$ cat src/rtl/aes_output_serializer.sv
// Captures a 128-bit ciphertext on a rising engine_done_i and streams it out MSB byte first.
// Latency: first byte valid 1 clk after the done rise is sampled; 1 byte/clk with dout_ready high.
// Backpressure: dout/dout_last hold while dout_valid & ~dout_ready; a block arriving mid-send is dropped and flagged.
module aes_output_serializer #(
    parameter int BYTE_W    = 8,
    parameter int NUM_BYTES = 16
) (
    input  logic              clk,
    input  logic              rst_,
    input  logic [127:0]      ciphertext_i,
    input  logic              engine_done_i,
    output logic [BYTE_W-1:0] dout,
    output logic              dout_valid,
    input  logic              dout_ready,
    output logic              dout_last,
    output logic              busy,
    output logic              overrun
);

    localparam int                CNT_W    = $clog2(NUM_BYTES);
    localparam logic [CNT_W-1:0] CNT_LAST = CNT_W'(NUM_BYTES - 1);

    typedef enum logic {
        IDLE = 1'b0,
        SEND = 1'b1
    } state_t;

    state_t           state, state_nxt;
    logic [127:0]     shreg, shreg_nxt;
    logic [CNT_W-1:0] cnt, cnt_nxt;
    logic             done_q;
    logic             overrun_nxt;
    logic             done_rise;
    logic             xfer;
    logic             last_beat;

    assign done_rise  = engine_done_i & ~done_q;
    assign dout_valid = (state == SEND);
    assign busy       = (state == SEND);
    assign last_beat  = (cnt == CNT_LAST);
    assign dout_last  = dout_valid & last_beat;
    assign dout       = dout_valid ? shreg[127 -: BYTE_W] : '0;
    assign xfer       = dout_valid & dout_ready;

    always_ff @(posedge clk or negedge rst_) begin
        if (!rst_) begin
            state   <= IDLE;
            shreg   <= '0;
            cnt     <= '0;
            done_q  <= 1'b0;
            overrun <= 1'b0;
        end else begin
            state   <= state_nxt;
            shreg   <= shreg_nxt;
            cnt     <= cnt_nxt;
            done_q  <= engine_done_i;
            overrun <= overrun_nxt;
        end
    end

    always_comb begin
        state_nxt   = state;
        shreg_nxt   = shreg;
        cnt_nxt     = cnt;
        overrun_nxt = overrun;
        unique case (state)
            IDLE: begin
                if (done_rise) begin
                    shreg_nxt = ciphertext_i;
                    cnt_nxt   = '0;
                    state_nxt = SEND;
                end
            end
            SEND: begin
                if (xfer && last_beat) begin
                    // A block arriving exactly on the final beat is taken with no bubble.
                    if (done_rise) begin
                        shreg_nxt = ciphertext_i;
                        cnt_nxt   = '0;
                    end else begin
                        shreg_nxt = shreg << BYTE_W;
                        cnt_nxt   = '0;
                        state_nxt = IDLE;
                    end
                end else begin
                    if (xfer) begin
                        shreg_nxt = shreg << BYTE_W;
                        cnt_nxt   = cnt + CNT_W'(1);
                    end
                    if (done_rise) begin
                        overrun_nxt = 1'b1;
                    end
                end
            end
            default: state_nxt = IDLE;
        endcase
    end

endmodule

$ cat config.mk
export PLATFORM = ihp-sg13g2
export DESIGN_NAME = aes_output_serializer
export DESIGN_NICKNAME = d
export VERILOG_FILES = /design/src/rtl/aes_output_serializer.sv
export SDC_FILE = /design/constraint.sdc
export NUM_CORES = 1
export LEC_CHECK = 0
export ABC_AREA = 1
export BUFFER_PORTS_ARGS = -buffer_cell sg13g2_buf_2
export CORE_ASPECT_RATIO = 1.4
export CORE_MARGIN = 24
export CORE_UTILIZATION = 52
export CTS_CLUSTER_DIAMETER = 40
export CTS_CLUSTER_SIZE = 7
export DETAILED_ROUTE_END_ITERATION = 10
export PLACE_DENSITY = 0.79
export SLEW_MARGIN = 20
export SYNTH_ARGS = -nofsm -noshare
export SYNTH_HDL_FRONTEND = slang
export SYNTH_SLANG_ARGS = --single-unit
$ cat constraint.sdc
create_clock -name clk -period 1.15 [get_ports clk]
set_clock_uncertainty 0.05 [all_clocks]
set_input_delay 0.0575 -clock clk [delete_from_list [all_inputs] [get_ports clk]]
set_output_delay 0.0575 -clock clk [all_outputs]
set_load 0.02 [all_outputs]
==> run metrics, run 1 <==
Worst-path clk slew roughly 0.02 ns; failing checks fanout limit, setup timing; CP Max Fanout 8; top cells by area, synth dfrbpq_1 (47%), nand2_1 (19%), nand3_1 (16%); max-fanout violation count 1; CP peak stage delay approximately 0.19 ns; CTS tree done; largest net degree at the start of global routing 17; first-pass GRT wire length 53.8 mm; Starting DRT DRC Count ~520; startpoint types flip-flop; Final Hold Viols 0; outcome complete, but fails checks; share of cells above drive strength 1 0.202; Worst Setup End Kind flip-flop; Tapcell Cnt 0; critical path class reg2reg; Slowest-stage cell, CP dfrbpq_2; TritonCTS Sinks roughly 140; Final Max Tran Viols 0; Worst R2R End shreg[4]; length in cells of the worst reg-to-reg path 10; total iterations of the first detailed-routing run 5; CTS Root Cell buf_8; Yosys cell types 20; Power Total 19.7 mW; setup TNS -0.115 ns; CP arrival 1.34 ns; GRT overflow 0; initial antenna violation count 0; Worst VDD drop 0.0601 V; Net Count, Synth approximately 1200; GPL Wtd Cong approximately 0.52; total CTS buffers between 40 and 50; number of fill cells between 1000 and 1500; synthesized area per cell 12.7 µm²; Hold Startpoint engine_done_i; reg2reg start cnt[0]; Gate Count Post-Synth 1110; via count around 8400; fmax 854 MHz; fin crit period between 1 and 1.5 ns; Max Root-Sink Buffers 3; sequential share of the synthesized area 0.471; Finished Core Util 0.779; Top delay family on crit path simple AND/OR/NAND/NOR gates; beginning of the critical path cnt[0]; area delta synth->final 45.4%; post-synth top area share 0.471; H-tree Lvls 5; cell row count 50; footprint of the multi-input gates 5230 µm²; Final Worst Setup Slack -0.0207 ns; Hold EP busy; drc violations 0; Final period util 1.02; Tightest Hold Check Type in2reg; Core Area around 26000 µm²; Data required, critical path between 1 and 1.5 ns; die width between 150 and 200 µm; RSZ-0062 raised after global routing true; synth warn 1; Ant. Diodes 0; Die H between 200 and 250 µm; leakage about 580 nW; Port-buffer cells roughly 140; Critical Path, Cell by Cell nand2_2, nor2b_2, nand3_1, nand2_2, nand2_2, buf_4, buf_4, inv_4, nand3_1, o21ai_1; Slew @ Worst Pin 0.245 ns; Min-Delay Path Depth 5; nets@finish approximately 1700; placed insts approximately 1300; synthesized area around 14000 µm²; effective utilization at floorplan 0.536; via/cell ratio approximately 5.5; non-filler instance count after layout approximately 1500; #FFs+latches synth 135; DP HPWL 23.3 mm; Final ANT Viol Nets 0; vias in the first global route 8217; setup violators final 10; register area around 6600 µm²; die area about 45000 µm²; FF-to-FF setup slack -0.02 ns; IO Count about 140; total track usage 0.103; Critical Path Most Common Cell nand2_2; WP buf/inv 3; pwr/cell area ~960 nW/µm²; clock latency on the worst-skew pair roughly 0.36 ns; Slew HR 0.902; drt wl/cell around 23 µm; number of max-cap violations 0; area leader, netlist dfrbpq_1; DRT Wirelength 35.5 mm
final cells by class:
| cell class | count | share of cell area |
|---|---|---|
| repair buffers | 438 | 0.275 |
| flip-flops and latches | 135 | 0.324 |
| clock inverters | 7 | 0.00187 |
| inverters | 257 | 0.0690 |
| multi-input cells | 646 | 0.256 |
| clock buffers | 49 | 0.0737 |
through the flow:
| stage | worst slack, ns | instance area (µm²) | hold WS, ns |
|---|---|---|---|
| after global placement | -0.0707 | 16200 | 0.110 |
| after detailed placement | -0.104 | 16200 | 0.111 |
| after CTS | -0.0151 | 20000 | 0.0145 |
| final | -0.0207 | 20400 | 0.0269 |
| after floorplan | 0.0484 | 14000 | 0.0397 |
| after global routing | -0.0804 | 20400 | 0.0237 |
metal layers:
metal	wire length, µm	GRT usage	vias to the layer above
Metal2	19600	0.271	3845
Metal4	2200	0.0101	0
Metal5	0	0	-
Metal1	-	-	4273
Metal3	13800	0.144	306
worst max path at each step:
stage,cells past startpoint,slack [ns],end
after floorplan,9,0.05,shreg[92]
after global placement,9,-0.07,shreg[34]
after detailed placement,9,-0.10,shreg[73]
after CTS,5,-0.02,dout[5]
after global routing,11,-0.08,shreg[96]
final,10,-0.02,shreg[4]
cell usage after synthesis (all sizes together):
master / number
nand2: 376
a21oi: 3
a22oi: 1
nand3: 249
nand4: 1
dfrbpq: 135
o21ai: 10
buf: 72
nor2b: 2
inv: 257
nor2: 3
nor4: 1
state kept, by name, indices dropped and copies added (netlist names):
register and flops:
shreg 128, cnt 4, done_q 1, overrun 1, busy 1
cell usage in the layout (no fill, tap or decap), types with 2 or more instances in the layout:
master	instances
a21oi_1	2
o21ai_1	10
dfrbpq_1	133
dfrbpq_2	2
buf_2	184
dlygate4sd3_1	131
inv_1	261
nor2b_2	2
buf_8	67
buf_16	22
nor2_1	3
buf_4	18
nand2_2	9
inv_2	2
nand2_1	367
buf_1	65
nand3_1	249
cells by family after synthesis:
logic type             after synthesis  share of synthesized area
AOI/OAI and AO/OA                   14                    0.00917
buffers and inverters              329                      0.160
and+or+nand+nor                    632                      0.360
DFF                                135                      0.471
power breakdown:
part | switching, mW | internal, mW
Combinational | 2.60 | 2.47
Sequential | 0.457 | 8.31
Clock | 1.71 | 4.13
worst min-delay path: cells and delay by family:
family | cells | cell delay [ns]
and+or+nand+nor | 2 | 0.15
buffers and inverters | 3 | 0.19
what timing repair did:
item / CTS / global route
setup endpoints to repair: 125 / 133
pin swaps: 3 / 20
resized for setup: 37 / 43
hold endpoints to repair: 133 / 0
hold buffers: 131 / 0
setup buffers: 2 / 3
Power figures use the tool's default switching activity.
==> inputs of run 2 (changes only) <==
--- a/config.mk
+++ b/config.mk
@@ -8,7 +8,7 @@
 export ABC_AREA = 1
 export BUFFER_PORTS_ARGS = -buffer_cell sg13g2_buf_2
 export CORE_ASPECT_RATIO = 1.4
-export CORE_MARGIN = 24
+export CORE_MARGIN = 20
 export CORE_UTILIZATION = 52
 export CTS_CLUSTER_DIAMETER = 40
 export CTS_CLUSTER_SIZE = 7
@@ -18,3 +18,4 @@
 export SYNTH_ARGS = -nofsm -noshare
 export SYNTH_HDL_FRONTEND = slang
 export SYNTH_SLANG_ARGS = --single-unit
+export TNS_END_PERCENT = 5
==> run metrics, run 2 (synthesized netlist as in run 1, its figures left out) <==
Hold EP busy; Slew @ Worst Pin 0.255 ns (+0.00983 ns); clock share of power 0.296 (about the same); first-pass GRT wire length 55.5 mm (+3.1%); Starting DRT DRC Count 522 (-0.19%); via count 8514 (+1.1%); IO Count 144 (unchanged); Slowest-stage cell, CP dfrbpq_2; length in cells of the worst reg-to-reg path 11 (+1); RSZ-0062 raised after global routing true; Metal3 GRT Util 0.150 (+0.00619); max-fanout violation count 1 (unchanged); Net Sw Frac 0.245 (+0.00246); Port-buffer cells 143 (unchanged); setup violators final 119 (+109); max FFs per register 128 (unchanged); Worst Setup End Kind flip-flop; number of max-cap violations 0 (unchanged); Core Area 26200 µm² (unchanged); area delta synth->final 48.5%; Final Hold Viols 0 (unchanged); die area 41900 µm² (-7.4%); CP peak stage delay 0.18 ns (about the same); fmax 789 MHz (-7.7%); Final Max Tran Viols 0 (unchanged); H-tree Lvls 5 (unchanged); Int Pwr 14.9 mW (+0.20%); reg2reg start cnt[1]; most frequent cells in the layout nand2_1 (340), inv_1 (261), nand3_1 (249); Die H 234 µm (-3.3%); Biggest register shreg; total CTS buffers 49 (unchanged); TritonCTS Sinks 135 (unchanged); DP HPWL 22.9 mm (-1.8%); Comb pwr share 0.260 (+0.002); Worst-path clk slew 0.03 ns (about the same); outcome complete, but fails checks; commonest non-fill, non-tap cell in the layout nand2_1; CTS tree done; GRT overflow 0 (unchanged); die width 179 µm (-4.3%); Metal4 Use GR 0.00415 (-0.00596); Tightest Hold Check Type in2reg; fin crit period 1.27 ns (+0.0975 ns); CP Max Fanout 5 (-3); initial antenna violation count 0 (unchanged); clock latency on the worst-skew pair 0.36 ns (about the same); vias in the first global route 8346 (+1.6%); Largest regs shreg (128), cnt (4); GR Util Metal2 0.323 (+0.0518); Final Worst Setup Slack -0.118 ns (-0.0975 ns); switching power 4.84 mW (+1.5%); leakage 560 nW (-2.9%); busiest grt layer Metal2; WP buf/inv 3 (unchanged); pwr/cell area 949 nW/µm² (-1.6%); CTS Root Cell buf_8; design area 20900 µm² (+2.1%); Final period util 1.10 (+0.0848); Slew HR 0.898 (-0.00392); nets@finish 1678 (+1.1%); share of cells above drive strength 1 0.220 (+0.0182); Tapcell Cnt 0 (unchanged); Worst VDD drop 0.0189 V (-68%); total iterations of the first detailed-routing run 5 (unchanged); Final ANT Viol Nets 0 (unchanged); Critical Path, Cell by Cell nand2_2, nor2b_2, nand3_1, nand2_2, nand2_2, buf_8, buf_8, buf_8, nand2_1, nand3_1, nand2_1; Max Root-Sink Buffers 3 (unchanged); Worst R2R End shreg[71]; Finished Core Util 0.795 (+0.0167); largest net degree at the start of global routing 17 (unchanged); failing checks fanout limit, setup timing; critical path class reg2reg; drc violations 0 (unchanged); CP arrival 1.46 ns (+0.12 ns); DRT Wirelength 35.7 mm (+0.40%); drt wl/cell 23.0 µm (-0.83%); startpoint types flip-flop; Data required, critical path 1.34 ns (+0.02 ns); Ant. Diodes 0 (unchanged); FF-to-FF setup slack -0.12 ns (-0.10 ns); effective utilization at floorplan 0.536 (unchanged); Hold Startpoint engine_done_i; total track usage 0.115 (+0.0119); Top delay family on crit path simple AND/OR/NAND/NOR gates; sequential share of power 0.444 (-0.002); placed inst area 16300 µm² (+0.55%); via/cell ratio 5.49 (-0.17%); Min-Delay Path Depth 5 (unchanged); GPL Wtd Cong 0.540 (+3.4%); cell row count 50 (unchanged)
-- run 2: changes by cell type in the layout (fill, tap and decap cells not counted), sizes merged --
cell  change
buf      +19
-- run 2: timing repair --
item,4_1_cts,5_1_grt
setup buffers,18,2
endpoints found under the setup margin,120,138
hold buffers,131,0
pin swaps,8,11
endpoints found under the hold margin,136,0
gates resized for setup,83,33
-- run 2: area by class of cell --
class                   count  area (µm²)
repair buffers            457        5960
clock inverters             7        38.1
fillers                   968        5360
clock buffers              49        1500
flip-flops and latches    135        6620
multi-input cells         646        5320
inverters                 257        1410
-- run 2: how the worst max path moves through the flow --
stage             startpoint    endpoint  slack (ns)  depth (start not counted)
4_1_cts               cnt[1]   shreg[82]       -0.06                         11
3_5_place_dp          cnt[0]  shreg[107]       -0.19                         10
6_report              cnt[1]   shreg[71]       -0.12                         11
2_1_floorplan           busy   shreg[92]        0.05                          9
3_3_place_gp   engine_done_i   shreg[88]       -0.05                          9
5_1_grt               cnt[1]  shreg[125]       -0.17                         11
-- run 2: worst reg2reg max path: stages (launching register included) --
cell      delay (ns)
dfrbpq_2        0.18
nand2_2         0.06
nor2b_2         0.06
nand3_1         0.10
nand2_2         0.10
nand2_2         0.12
buf_8           0.12
buf_8           0.08
buf_8           0.07
nand2_1         0.04
nand3_1         0.10
nand2_1         0.05
-- run 2: through the flow --
stage | worst slack (ns) | TNS, ns | std cells | hold WS, ns | total power, mW
after global routing | -0.175 | -14.84 | 1551 | 0.0565 | 20.6
final | -0.118 | -5.42 | 1551 | 0.0518 | 19.8
after detailed placement | -0.186 | -6.07 | 1347 | 0.123 | 12.9
after CTS | -0.0615 | -2.29 | 1550 | 0.0101 | 19.5
after floorplan | 0.0484 | 0 | 1110 | 0.0397 | 11.3
after global placement | -0.0472 | -2.08 | 1345 | 0.123 | 12.8
-- run 2: routing by layer --
metal | vias up | wire (µm)
Metal1 | 4312 | -
Metal2 | 3862 | 20000
Metal3 | 340 | 13500
Metal4 | 0 | 2190
Metal5 | - | 0
-- run 2: power by group through the flow --
stage	clock network, mW	logic, mW	registers, mW
5_1_grt	6.08	5.65	8.88
3_3_place_gp	0	3.99	8.77
4_1_cts	5.86	4.89	8.77
3_5_place_dp	0	4.13	8.79
6_report	5.86	5.14	8.79
2_1_floorplan	0	2.59	8.67
